<file path="src/rtl/serial_subtractor.sv">
// Bit-serial unsigned subtractor: computes a_in - b_in LSB-first, one bit per enabled cycle,
// with valid/ready handshakes on both sides and a global enable that freezes all state.
module serial_subtractor #(
   parameter int DATA_WIDTH = 16
) (
   input  logic                  clk,
   input  logic                  rst,
   input  logic                  ebl,
   input  logic                  in_valid,
   output logic                  in_ready,
   input  logic [DATA_WIDTH-1:0] a_in,
   input  logic [DATA_WIDTH-1:0] b_in,
   output logic                  out_valid,
   input  logic                  out_ready,
   output logic [DATA_WIDTH-1:0] diff,
   output logic                  borrow_out,
   output logic                  busy
);

   localparam int CW = (DATA_WIDTH > 1) ? $clog2(DATA_WIDTH) : 1;
   localparam logic [CW-1:0] LAST_BIT = CW'(DATA_WIDTH - 1);

   typedef enum logic [1:0] {IDLE, RUN, DONE} state_t;

   state_t                state_reg;
   logic [DATA_WIDTH-1:0] sa_reg;
   logic [DATA_WIDTH-1:0] sb_reg;
   logic [DATA_WIDTH-1:0] acc_reg;
   logic [DATA_WIDTH-1:0] diff_reg;
   logic [CW-1:0]         cnt_reg;
   logic                  br_reg;
   logic                  borrow_reg;
   logic                  out_valid_reg;
   logic                  busy_reg;

   logic                  d_bit;
   logic                  br_next;
   logic [DATA_WIDTH-1:0] acc_next;

   // One full-subtractor cell applied to the current LSBs of the shifting operands.
   assign d_bit    = sa_reg[0] ^ sb_reg[0] ^ br_reg;
   assign br_next  = (~sa_reg[0] & sb_reg[0]) | (~(sa_reg[0] ^ sb_reg[0]) & br_reg);
   assign acc_next = {d_bit, acc_reg[DATA_WIDTH-1:1]};

   assign in_ready   = (state_reg == IDLE) && ebl;
   assign out_valid  = out_valid_reg;
   assign diff       = diff_reg;
   assign borrow_out = borrow_reg;
   assign busy       = busy_reg;

   always_ff @(posedge clk or posedge rst) begin
      if (rst) begin
         state_reg     <= IDLE;
         sa_reg        <= '0;
         sb_reg        <= '0;
         acc_reg       <= '0;
         diff_reg      <= '0;
         cnt_reg       <= '0;
         br_reg        <= 1'b0;
         borrow_reg    <= 1'b0;
         out_valid_reg <= 1'b0;
         busy_reg      <= 1'b0;
      end else if (ebl) begin
         case (state_reg)
            IDLE: begin
               if (in_valid) begin
                  sa_reg    <= a_in;
                  sb_reg    <= b_in;
                  br_reg    <= 1'b0;
                  cnt_reg   <= '0;
                  acc_reg   <= '0;
                  busy_reg  <= 1'b1;
                  state_reg <= RUN;
               end
            end
            RUN: begin
               br_reg  <= br_next;
               acc_reg <= acc_next;
               sa_reg  <= sa_reg >> 1;
               sb_reg  <= sb_reg >> 1;
               cnt_reg <= cnt_reg + 1'b1;
               // Publish only the finished word so diff never exposes partial bits.
               if (cnt_reg == LAST_BIT) begin
                  diff_reg      <= acc_next;
                  borrow_reg    <= br_next;
                  out_valid_reg <= 1'b1;
                  state_reg     <= DONE;
               end
            end
            DONE: begin
               if (out_ready) begin
                  out_valid_reg <= 1'b0;
                  busy_reg      <= 1'b0;
                  state_reg     <= IDLE;
               end
            end
            default: begin
               out_valid_reg <= 1'b0;
               busy_reg      <= 1'b0;
               state_reg     <= IDLE;
            end
         endcase
      end
   end

endmodule

</file>
<file path="config.mk">
export PLATFORM = ihp-sg13g2
export DESIGN_NAME = serial_subtractor
export DESIGN_NICKNAME = d
export VERILOG_FILES = /design/src/rtl/serial_subtractor.sv
export SDC_FILE = /design/constraint.sdc
export NUM_CORES = 1
export LEC_CHECK = 0
export BUFFER_PORTS_ARGS = -buffer_cell sg13g2_buf_2
export CAP_MARGIN = 20
export CORE_MARGIN = 24
export CORE_UTILIZATION = 50
export CTS_CLUSTER_SIZE = 5
export DETAILED_ROUTE_END_ITERATION = 6
export GPL_ROUTABILITY_DRIVEN = 0
export GPL_TIMING_DRIVEN = 0
export HOLD_SLACK_MARGIN = 0.08
export PLACE_DENSITY_LB_ADDON = 0.1
export SLEW_MARGIN = 20
export SYNTH_ARGS = -nofsm -noshare
export SYNTH_HDL_FRONTEND = slang
export SYNTH_SLANG_ARGS = --single-unit
</file>
<file path="constraint.sdc">
create_clock -name clk -period 1.6 [get_ports clk]
set_input_delay 0 -clock clk [delete_from_list [all_inputs] [get_ports clk]]
set_output_delay 0 -clock clk [all_outputs]
set_load 0.005 [all_outputs]
</file>
# After elaboration in Yosys (flattened, before gate mapping)
# Cells that the tools add are included.
[op_classes]
add_sub_neg = 1
n_eq_ne = 6
mux = 19
bitwise = 9
n_reduce_logical = 8
[op_table]
columns = ["op", "count"]
rows = [
  ["$pmux W16 S2", 3],
  ["$mux W16", 3],
  ["$reduce_and A4 Y1", 3],
  ["$pmux W4 S2", 1],
  ["$mux W2", 3],
  ["$ne A2 B2 Y1 const B", 3],
  ["$pmux W1 S3", 2],
  ["$pmux W2 S3", 1],
  ["$reduce_and A3 Y1", 2],
  ["$add A4 B1 Y4 const B", 1],
  ["$eq A4 B4 Y1 const B", 1],
  ["$mux W1", 4],
  ["$mux W4", 1],
  ["$not A1 Y1", 4],
  ["$and A1 B1 Y1", 2],
  ["$eq A2 B1 Y1 const B", 1],
  ["$eq A2 B2 Y1 const B", 1],
  ["$logic_not A2 Y1", 1],
  ["$pmux W1 S2", 1],
  ["$reduce_bool A2 Y1", 1],
  ["$xor A1 B1 Y1", 2],
  ["$logic_and A1 B1 Y1", 1],
  ["$or A1 B1 Y1", 1],
]
[word_totals]
ff_bits = 74
in_bits = 37
output_inout_bits = 20
wordCells = 53

# Logic depth before layout (Yosys ltp)
# Gate-level depths: netlist of the first run.
[depth]
depth_word = 5
depth_mapped = 7
ltp_nobuf = 4

# Least setup slack after synthesis of the first run
# Ideal clock, no wire load.
[synth_timing]
path_kind = "register to register"
from = "register state_reg[1]"
to = "register diff_reg[14] (netlist: diff[14])"
setup_time_ns = 0.122
t_arrival_ns = 0.824
required_ns = 1.478
path_slack_ns = 0.654
stages_incl_launch_ff = 6
path_buffers = 2
synth_period_minus_slack_ns = 0.946
path_cell_list = "dfrbpq_1 -> nand2b_2 -> buf_2 -> nor3_2 -> buf_4 -> mux2_1"
[synth_between]
elab_chain_len = 2
[synth_rtl]
columns = ["element", "line", "rtl"]
rows = [
  ["start: declaration", "25", "state_t state_reg;"],
  ["start signal: assignment", "53", "state_reg <= IDLE;"],
  ["start signal: assignment", "73", "state_reg <= RUN;"],
  ["start signal: assignment", "87", "state_reg <= DONE;"],
  ["$eq A2 B1 Y1", "64", "case (state_reg)"],
  ["$reduce_and A3 Y1 (no source line)", "--", ""],
  ["end signal: assignment", "84", "diff_reg <= acc_next;"],
  ["end: declaration", "29", "logic [DATA_WIDTH-1:0] diff_reg;"],
]
# No other way between the ends.
# A chain may end at the register's enable or synchronous reset.

# Final worst setup path of the first run
[layout_timing]
from = "register state_reg[0]"
to = "register cnt_reg[3]"
[layout_between]
elab_chain_len = 3
elab_cells_between_ends = 6
[layout_rtl]
columns = ["element", "line", "rtl"]
rows = [
  ["$eq A2 B1 Y1 / $logic_not A2 Y1 (equally long branches)", "64", ""],
  ["$reduce_bool A2 Y1 (no source line) / $ne A2 B2 Y1 (equally long branches)", "--", ""],
  ["$reduce_and A3 Y1 (no source line)", "--", ""],
  ["end signal: assignment", "81", "cnt_reg <= cnt_reg + 1'b1;"],
  ["end: declaration", "30", "logic [CW-1:0] cnt_reg;"],
]
# Parallel ways exist; a longest one is shown, timed or not.

==> results of run 1 <==
[routing by layer]
metal / GRT usage, % / share of wire, % / up-vias
Metal5: 0 / 0 / -
Metal4: 0 / 1.3 / 0
Metal3: 10.1 / 44 / 28
Metal2: 16.4 / 54 / 1174
Metal1: - / - / 1428
[kinds of logic after synthesis]
kind of cell | Yosys count | synth area share (%)
compound gates | 98 | 15.8
simple gates | 87 | 12.9
flops | 73 | 60.5
buf+inv | 41 | 5.37
mux | 16 | 4.91
xor+xnor | 2 | 0.491
[worst max-delay path: stages (launching register included)]
cell	delay [ps]
dfrbpq_1	180
buf_8	70
buf_1	150
o21ai_1	130
buf_4	120
buf_1	160
buf_4	150
buf_1	180
nor4_2	80
a21o_1	110
[per-stage QoR]
step	setup WS, ps	hold slack [ps]
2_1_floorplan	121	92.9
3_3_place_gp	-412	207
3_5_place_dp	157	210
4_1_cts	145	238
5_1_grt	52.2	224
6_report	153	251
[final timing paths]
path                              start          to  cells past startpoint  slack [ps]
hold reg to reg               sa_reg[6]   sa_reg[6]                      2         280
setup / recovery           state_reg[0]  cnt_reg[3]                      9         150
setup reg to reg           state_reg[0]  cnt_reg[3]                      9         150
min in group asynchronous           rst  sb_reg[14]                      4         370
hold / removal                 a_in[10]  sa_reg[10]                      4         250
max in group asynchronous           rst     diff[9]                      7         580
[cell usage in the layout (no fill, tap or decap), types with 2 or more instances in the layout]
cell type,synthesis,routed
buf_1,8,39
a22oi_1,16,16
nand2_1,35,35
a21o_1,5,5
nor2b_2,2,2
nor2_1,2,2
dlygate4sd3_1,0,36
and2_1,30,30
buf_4,4,5
a21oi_1,34,34
inv_1,21,28
mux2_1,16,16
dfrbpq_1,73,73
nand3_1,4,4
nand2b_1,6,6
o21ai_1,43,43
xnor2_1,2,2
buf_2,7,63
buf_8,1,17
[power by group]
| group | internal [W] | switching [W] |
|---|---|---|
| clock network | 0.000765 | 0.000488 |
| logic | 0.000599 | 0.000614 |
| registers | 0.00336 | 0.000253 |
| total | 0.00473 | 0.00136 |
[cell type report]
cell class                 count  area (um^2)  area share (%)
inverter                      21          114            1.49
clock buffer                  17          392            5.11
sequential                    73         3580            46.7
clock inverter                 7         38.1           0.497
timing repair buffer         123         1320            17.2
buffer                        20          203            2.65
multi-input combinational    203         2020            26.3
==> metrics.txt, run 1 <==
status=complete, but fails checks; failing checks=max-fanout violations; DIE WIDTH=157 um; Finished Core Util=66.7%; Slew Viols, Final=0; detailed placement HPWL=8.07 mm; sequential area share after synthesis=60.5%; # fillers=554; overall power=0.00608 W; Max Cap Viol=0; antenna violations before repair=0; Top FF cell, synth=dfrbpq_1; clock buffer depth=2; worst-path fanout max=8; total routed wirelength=11.0 mm; pwr/cell area=794 nW/um^2; worst hold path type=in2reg; Slew @ Worst Pin=233 ps; CTS tree=built; Detail Route Metal4 WL=141 um; area share of the largest cell type after synthesis=60.5%; Mapped Cells=317; Post-synth top cells=dfrbpq_1, o21ai_1, nand2_1; Setup Fix Bufs, Post-CTS=0; n_diodes=0; TAP cells=0; setup_tns=0 ps; Peak Freq=691 MHz; wire length per cell=23.8 um; CTS Hold Bufs=36; VDD IR max=8630 uV; routed wl Metal3=4.89 mm; Post-CTS Resized=0; largest net degree at the start of global routing=17; design area=7660 um^2; Worst-Skew Late Latency=330 ps; Starting Density=51.5%; CTS buffer count=17; DRT Pass-1 Iters=4; RSZ-0062 raised after global routing=no; Post-Syn Nets=354; Rel. slew slack=90.7%; endpoints failing hold=0; DRT Metal2 WL=5.99 mm; row count=28; Clock transition at path regs=30 ps; Area Overhead vs Synth=29.6%; CTS root buf=buf_4; top post-synthesis cells by area=dfrbpq_1, o21ai_1, a21oi_1; Die Span Y=157 um; Core ar.=11500 um^2; grt ovf=0; Nets=496; GRT Overall Usage=6.46%; initial drt markers=105; Leak Pwr=294 nW; crit path time final=1450 ps; Vias/cell=5.67; Clock Sinks=73; Synth warnings=1; dpl cells=404; cell taking the most area after synthesis=dfrbpq_1; DRT antenna net count=0; CP Capture Type=register; max-fanout violation count=1; most numerous cell in the Yosys netlist=dfrbpq_1; period utilisation layout=90.4%; #FFs+latches synth=73; Finished Layout Cells=464; via count=2630; Setup crit start kind=register; Yosys cell types=26; Critical Path RT=1820 ps; Worst Setup Path Type=reg2reg; buffers added on ports=56; Avg Cell Area, Syn=18.6 um^2; number of global-route vias before repair=2903; Total Die Area=24600 um^2; first-pass GRT wire length=18.0 mm; DR DRC count=0; Worst Clk Skew=5.53 ps; crit path DAT=1670 ps; Post-Place Cell Area=6640 um^2; H-Tree Depth=4; setup violators final=0; layout cell share with drive strength beyond 1=19.6%; I/O pin count=57; synthesized cell area=5910 um^2
No activity file was read; power rests on OpenSTA's default activity.
==> run 2, diff against run 1 <==
--- a/config.mk
+++ b/config.mk
@@ -15,6 +15,7 @@
 export GPL_TIMING_DRIVEN = 0
 export HOLD_SLACK_MARGIN = 0.08
 export PLACE_DENSITY_LB_ADDON = 0.1
+export SETUP_SLACK_MARGIN = 0.5
 export SLEW_MARGIN = 20
 export SYNTH_ARGS = -nofsm -noshare
 export SYNTH_HDL_FRONTEND = slang
==> run 2 against run 1 <==
  * The flow still finishes with violations (max-fanout violations)
  * Flip-flop and latch count unchanged
  * Register-to-register slack better by 340 ps
  * Sequential power barely moved
  * Critical path depth decreased by 1
  * Sequential share of layout area is 3.0 points lower
  * Non-clock buffer count up 14
  * Via count grew 4.3%
  * First-iteration DRC count up 44%
  * Final cell count grew 3.0%
  * Hold slack worse by 0.82 ps
  * Highest routed layer unchanged
==> metrics.txt, run 2 (synthesis gave the netlist of run 1 again) <==
Total Die Area=24600 um^2 (unchanged); crit path DAT=1320 ps (-350 ps); worst-path fanout max=8 (unchanged); Min-Delay Endpoint=sa_reg[13]; n_diodes=0 (unchanged); Max Cap Viol=0 (unchanged); most common cell after layout, fill and taps aside=dfrbpq_1; CP max-delay cell=dfrbpq_2; sequential share of power=56.5% (-2.9 points); Setup crit start kind=register; Net Sw Frac=22.5% (+0.22 points); detailed placement HPWL=8.19 mm (+1.5%); buffers added on ports=56 (unchanged); worst path cell trace=buf_8 -> buf_16 -> nand2b_2 -> buf_8 -> nor3_2 -> buf_8 -> buf_16 -> mux2_1; total routed wirelength=11.9 mm (+8.3%); Clock Sinks=73 (unchanged); worst hold stages=4 (unchanged); DRT Pass-1 Iters=4 (unchanged); register-to-register setup slack=490 ps (+340 ps); overall power=0.00641 W (+5.4%); layout cell share with drive strength beyond 1=24.7% (+5.1 points); DRT antenna net count=0 (unchanged); Peak Freq=903 MHz (+31%); clock buffer depth=2 (unchanged); Clock transition at path regs=30 ps (about the same); # fillers=513 (-7.4%); worst reg2reg path startpoint=state_reg[0]; Worst Setup Path Type=reg2reg; Worst Clk Skew=5.06 ps (-0.472 ps); CTS tree=built; Nets=510 (+2.8%); Slew @ Worst Pin=241 ps (+7.66 ps); Int Pwr=0.00497 W (+5.1%); H-Tree Depth=4 (unchanged); Clk network pwr share=19.7% (-0.9 points); worst hold slack=250 ps (-0.823 ps); row count=28 (unchanged); TAP cells=0 (unchanged); reg-to-reg endpoint=diff[6]; period utilisation layout=69.2% (-21 points); first-pass GRT wire length=18.7 mm (+4.2%); I/O pin count=57 (unchanged); via count=2744 (+4.3%); Core ar.=11500 um^2 (unchanged); Setup WS post-layout=493 ps (+339 ps); initial drt markers=151 (+44%); dpl ws=127 ps (-30.2 ps); number of global-route vias before repair=2829 (-2.5%); worst r2r path cells=8 (-1); worst hold path type=in2reg; commonest non-fill, non-tap cells in the layout=dfrbpq_1, buf_2, o21ai_1; wire length per cell=25.0 um (+5.1%); max-fanout violation count=1 (unchanged); Worst-Skew Late Latency=330 ps (about the same); crit path time final=1110 ps (-339 ps); antenna violations before repair=0 (unchanged); Finished Layout Cells=478 (+3.0%); hold_sp=a_in[13]; dpl cells=404 (unchanged); grt ovf=0 (unchanged); Area Overhead vs Synth=38.6%; Psw=0.00144 W (+6.4%); pwr/cell area=783 nW/um^2 (-1.4%); Critical Path RT=1810 ps (about the same); Slew Viols, Final=0 (unchanged); status=complete, but fails checks; largest net degree at the start of global routing=17 (unchanged); Comb pwr share=23.8% (+3.9 points); VDD IR max=8020 uV (-7.1%); CTS root buf=buf_4; Starting Density=51.5% (unchanged); most used cell, CP=buf_8; Detail Route Metal4 WL=225 um (+60%); failing checks=max-fanout violations; DR DRC count=0 (unchanged); setup_tns=0 ps (unchanged); CTS buffer count=17 (unchanged); setup violators final=0 (unchanged); routed wl Metal3=4.99 mm (+2.0%); Rel. slew slack=90.4% (-0.31 points); CP max stage delay=190 ps (about the same); Leak Pwr=277 nW (-5.9%); RSZ-0062 raised after global routing=yes; Vias/cell=5.74 (+1.3%); endpoints failing hold=0 (unchanged); CP Capture Type=register; GRT Overall Usage=6.83% (+0.37 points); DRT Metal2 WL=6.73 mm (+12%); DIE WIDTH=157 um (unchanged); Die Span Y=157 um (unchanged)
run 2: cell count changes in the layout (fill, tap and decap cells not counted), sizes merged:
cell and change:
buf +15, dlygate4sd3 -1
run 2: routing by layer:
metal | track usage [%] | share of wire (%) | vias up
Metal1 | - | - | 1457
Metal2 | 17.9 | 56 | 1245
Metal3 | 10.1 | 42 | 42
Metal4 | 0.206 | 1.9 | 0
Metal5 | 0 | 0 | -
run 2: power groups by stage:
| stage | clock [W] | combinational, W | sequential (W) |
|---|---|---|---|
| after floorplan | 0 | 0.000804 | 0.00357 |
| after global placement | 0 | 0.00108 | 0.00363 |
| after detailed placement | 0 | 0.00116 | 0.00365 |
| after CTS | 0.00128 | 0.00135 | 0.00362 |
| after global routing | 0.00135 | 0.00168 | 0.00368 |
| final | 0.00126 | 0.00153 | 0.00362 |
run 2: worst max-delay path by stage:
stage / start / to / slack, ps / cells past startpoint
CTS: cnt_reg[0] / diff[6] / 510 / 5
global placement: rst / sa_reg[8] / 430 / 2
floorplan: state_reg[1] / diff[14] / 650 / 5
detailed placement: state_reg[0] / diff[12] / 130 / 8
global route: state_reg[0] / diff[6] / 440 / 8
finish: state_reg[0] / diff[6] / 490 / 8
run 2: cell type report:
class	count	area [um^2]	area share (%)
sequential	73	3580	43.7
multi-input combinational	203	2020	24.7
timing repair buffer	137	1800	21.9
clock buffer	17	392	4.78
buffer	20	245	2.99
inverter	21	116	1.42
clock inverter	7	38.1	0.465
run 2: metrics by stage:
stage	utilization, %	area [um^2]
floorplan	-	5910
global placement	55.9	6420
detailed placement	57.9	6650
CTS	68.8	7900
global route	71.3	8190
finish	71.3	8190
run 2: repair_timing:
action                                  4_1_cts  5_1_grt
hold buffers                                 35        0
pin swaps                                     3        7
endpoints found under the hold margin        39        0
endpoints found under the setup margin       69       50
gates resized for setup                      46       22
setup buffers                                 6        9
run 2: worst max-delay path: cells and delay by family (launching register included):
kind,cells,cell delay (ps)
buf+inv,5,440
flops,1,190
mux,1,150
simple gates,2,210
==> run 3, diff against run 2 <==
--- a/config.mk
+++ b/config.mk
@@ -5,6 +5,7 @@
 export SDC_FILE = /design/constraint.sdc
 export NUM_CORES = 1
 export LEC_CHECK = 0
+export ABC_AREA = 1
 export BUFFER_PORTS_ARGS = -buffer_cell sg13g2_buf_2
 export CAP_MARGIN = 20
 export CORE_MARGIN = 24
==> constraint.sdc (replaced) <==
create_clock -name clk -period 1 [get_ports clk]
set_input_delay 0 -clock clk [delete_from_list [all_inputs] [get_ports clk]]
set_output_delay 0 -clock clk [all_outputs]
set_load 0.005 [all_outputs]
==> run 3 against run 2 <==
  * The flow finishes with violations (max-fanout violations, negative setup slack)
  * Utilization increased by 13 points
  * Critical path depth increased by 3
  * Clock power increased by 63%
  * Sequential share of layout area decreased by 6.8 points
  * Critical path type unchanged
==> metrics.txt, run 3 <==
status=complete, but fails checks; failing checks=max-fanout violations, negative setup slack; wire length per cell=27.7 um (+11%); top post-synthesis cells by area=dfrbpq_1, o21ai_1, nand2_1; Vias/cell=5.88 (+2.4%); reg-to-reg endpoint=sa_reg[14]; Top FF cell, synth=dfrbpq_1; Worst Clk Skew=3.53 ps (-1.53 ps); Critical Path RT=1180 ps (-630 ps); #FFs+latches synth=73 (unchanged); total routed wirelength=16.0 mm (+34%); Setup WS post-layout=-286 ps (-778 ps); CTS root buf=buf_4; worst-path fanout max=8 (unchanged); sequential area share after synthesis=59.5% (-0.99 points); Slew Viols, Final=0 (unchanged); VDD IR max=21000 uV (+160%); number of global-route vias before repair=3260 (+15%); Peak Freq=778 MHz (-14%); CTS buffer count=17 (unchanged); Core ar.=11600 um^2 (+0.88%); Total Die Area=24800 um^2 (+1.2%); setup violators final=73 (+73); cell taking the most area after synthesis=dfrbpq_1; CP Capture Type=register; DR DRC count=0 (unchanged); via count=3404 (+24%); n_diodes=0 (unchanged); commonest non-fill, non-tap cells in the layout=o21ai_1, buf_2, dfrbpq_1; worst reg2reg path startpoint=state_reg[1]; Max Cap Viol=0 (unchanged); Area Overhead vs Synth=61.7%; synthesized cell area=6010 um^2 (+1.7%); largest net degree at the start of global routing=17 (unchanged); RSZ-0062 raised after global routing=yes; design area=9720 um^2 (+19%); Worst-Skew Late Latency=340 ps (about the same); layout cell share with drive strength beyond 1=35.2% (+11 points); Synth warnings=1 (unchanged); most common cell after layout, fill and taps aside=o21ai_1; Nets=611 (+20%); H-Tree Depth=4 (unchanged); Post-synth top cells=o21ai_1, dfrbpq_1, nand2_1; TAP cells=0 (unchanged); CTS Hold Bufs=33 (-5.7%); worst hold path type=in2reg; I/O pin count=57 (unchanged); antenna violations before repair=0 (unchanged); Slew @ Worst Pin=237 ps (-3.21 ps); Worst Setup Path Type=reg2reg; CTS tree=built; hold_sp=out_ready; row count=28 (unchanged); Die Span Y=158 um (+0.57%); buffers added on ports=56 (unchanged); Mapped Cells=356 (+12%); Clock transition at path regs=30 ps (about the same); Starting Density=51.9% (+0.39 points); Avg Cell Area, Syn=16.9 um^2 (-9.5%); Setup crit start kind=register; DRT antenna net count=0 (unchanged); Finished Core Util=83.9% (+13 points); worst hold stages=5 (+1); initial drt markers=333 (+120%); max-fanout violation count=1 (unchanged); pwr/cell area=1140 nW/um^2 (+45%); crit path DAT=1470 ps (+150 ps); endpoints failing hold=0 (unchanged); Post-Place Cell Area=6830 um^2 (+2.8%); clock buffer depth=2 (unchanged); period utilisation layout=129% (+59 points); GRT Overall Usage=7.94% (+1.1 points); register-to-register setup slack=-290 ps (-780 ps); Leak Pwr=236 nW (-15%); Yosys cell types=21 (-19%); area share of the largest cell type after synthesis=59.5% (-0.99 points); most numerous cell in the Yosys netlist=o21ai_1; DIE WIDTH=158 um (+0.57%); grt ovf=0 (unchanged); worst r2r path cells=11 (+3); Clock Sinks=73 (unchanged); Min-Delay Endpoint=busy; detailed placement HPWL=8.64 mm (+5.5%); DRT Pass-1 Iters=5 (+1); Post-Syn Nets=393 (+11%); crit path time final=1290 ps (+178 ps); Rel. slew slack=90.5% (+0.13 points); first-pass GRT wire length=21.7 mm (+16%)
[run 3: logic make-up (layout without fill, tap and decap cells)]
group	after synthesis	count (layout)	share of synthesized area, %
flip-flops	73	73	59.5
AND/OR/NAND/NOR	127	127	17.3
AO/OA/AOI/OAI	102	102	16.2
XOR/XNOR	2	2	0.483
buffers and inverters	52	275	6.49
[run 3: final cells by class]
class | count | area (um^2)
Buffer | 20 | 572
Clock buffer | 17 | 392
Clock inverter | 7 | 38.1
Fill cell | 374 | 1870
Inverter | 32 | 209
Multi-Input combinational cell | 231 | 2170
Sequential cell | 73 | 3580
Timing Repair Buffer | 199 | 2750
[run 3: worst max path at each step]
stage                 start          to  slack, ps
2_1_floorplan  state_reg[1]  borrow_out         10
3_3_place_gp   state_reg[1]     diff[3]       -150
3_5_place_dp   state_reg[1]     diff[3]       -570
4_1_cts        state_reg[1]    diff[15]       -110
5_1_grt        state_reg[1]  sa_reg[12]       -330
6_report       state_reg[1]  sa_reg[14]       -290
[run 3: timing repair]
action,4_1_cts,5_1_grt
endpoints found under the setup margin,105,108
gates cloned,0,0
endpoints found under the hold margin,38,3
setup buffers,58,20
resized for setup,126,39
pin swaps,39,15
[run 3: per-layer routing]
metal / vias to the layer above / routed length (um) / GRT usage, %
Metal1: 1655 / - / -
Metal2: 1536 / 8650 / 21.5
Metal3: 210 / 5740 / 11.3
Metal4: 3 / 1620 / 0.112
Metal5: - / 6 / 0
[run 3: power breakdown]
| group | switching, W | total (W) | internal, W |
|---|---|---|---|
| clock network | 0.000818 | 0.00205 | 0.00123 |
| registers | 0.000370 | 0.00549 | 0.00512 |
| logic | 0.00163 | 0.00350 | 0.00188 |
[run 3: critical path, stage by stage (launching register included)]
cell and delay [ps]:
dfrbpq_2 210, buf_2 90, nor2_2 40, a21oi_2 80, buf_1 100, nand2_2 60
buf_8 110, buf_16 80, buf_16 70, buf_16 70, buf_16 70, o21ai_1 130
[run 3: metrics by stage]
stage                     TNS, ps  hold WS (ps)  power [W]  setup slack, ps  instances
after global placement      -3250           182    0.00719             -149        412
final                      -14300          56.4     0.0110             -286        579
after floorplan                 0           103    0.00673             10.8        356
after CTS                   -3960          12.4     0.0104             -112        559
after global routing       -18440          33.6     0.0115             -329        579
after detailed placement   -21750           190    0.00736             -575        444
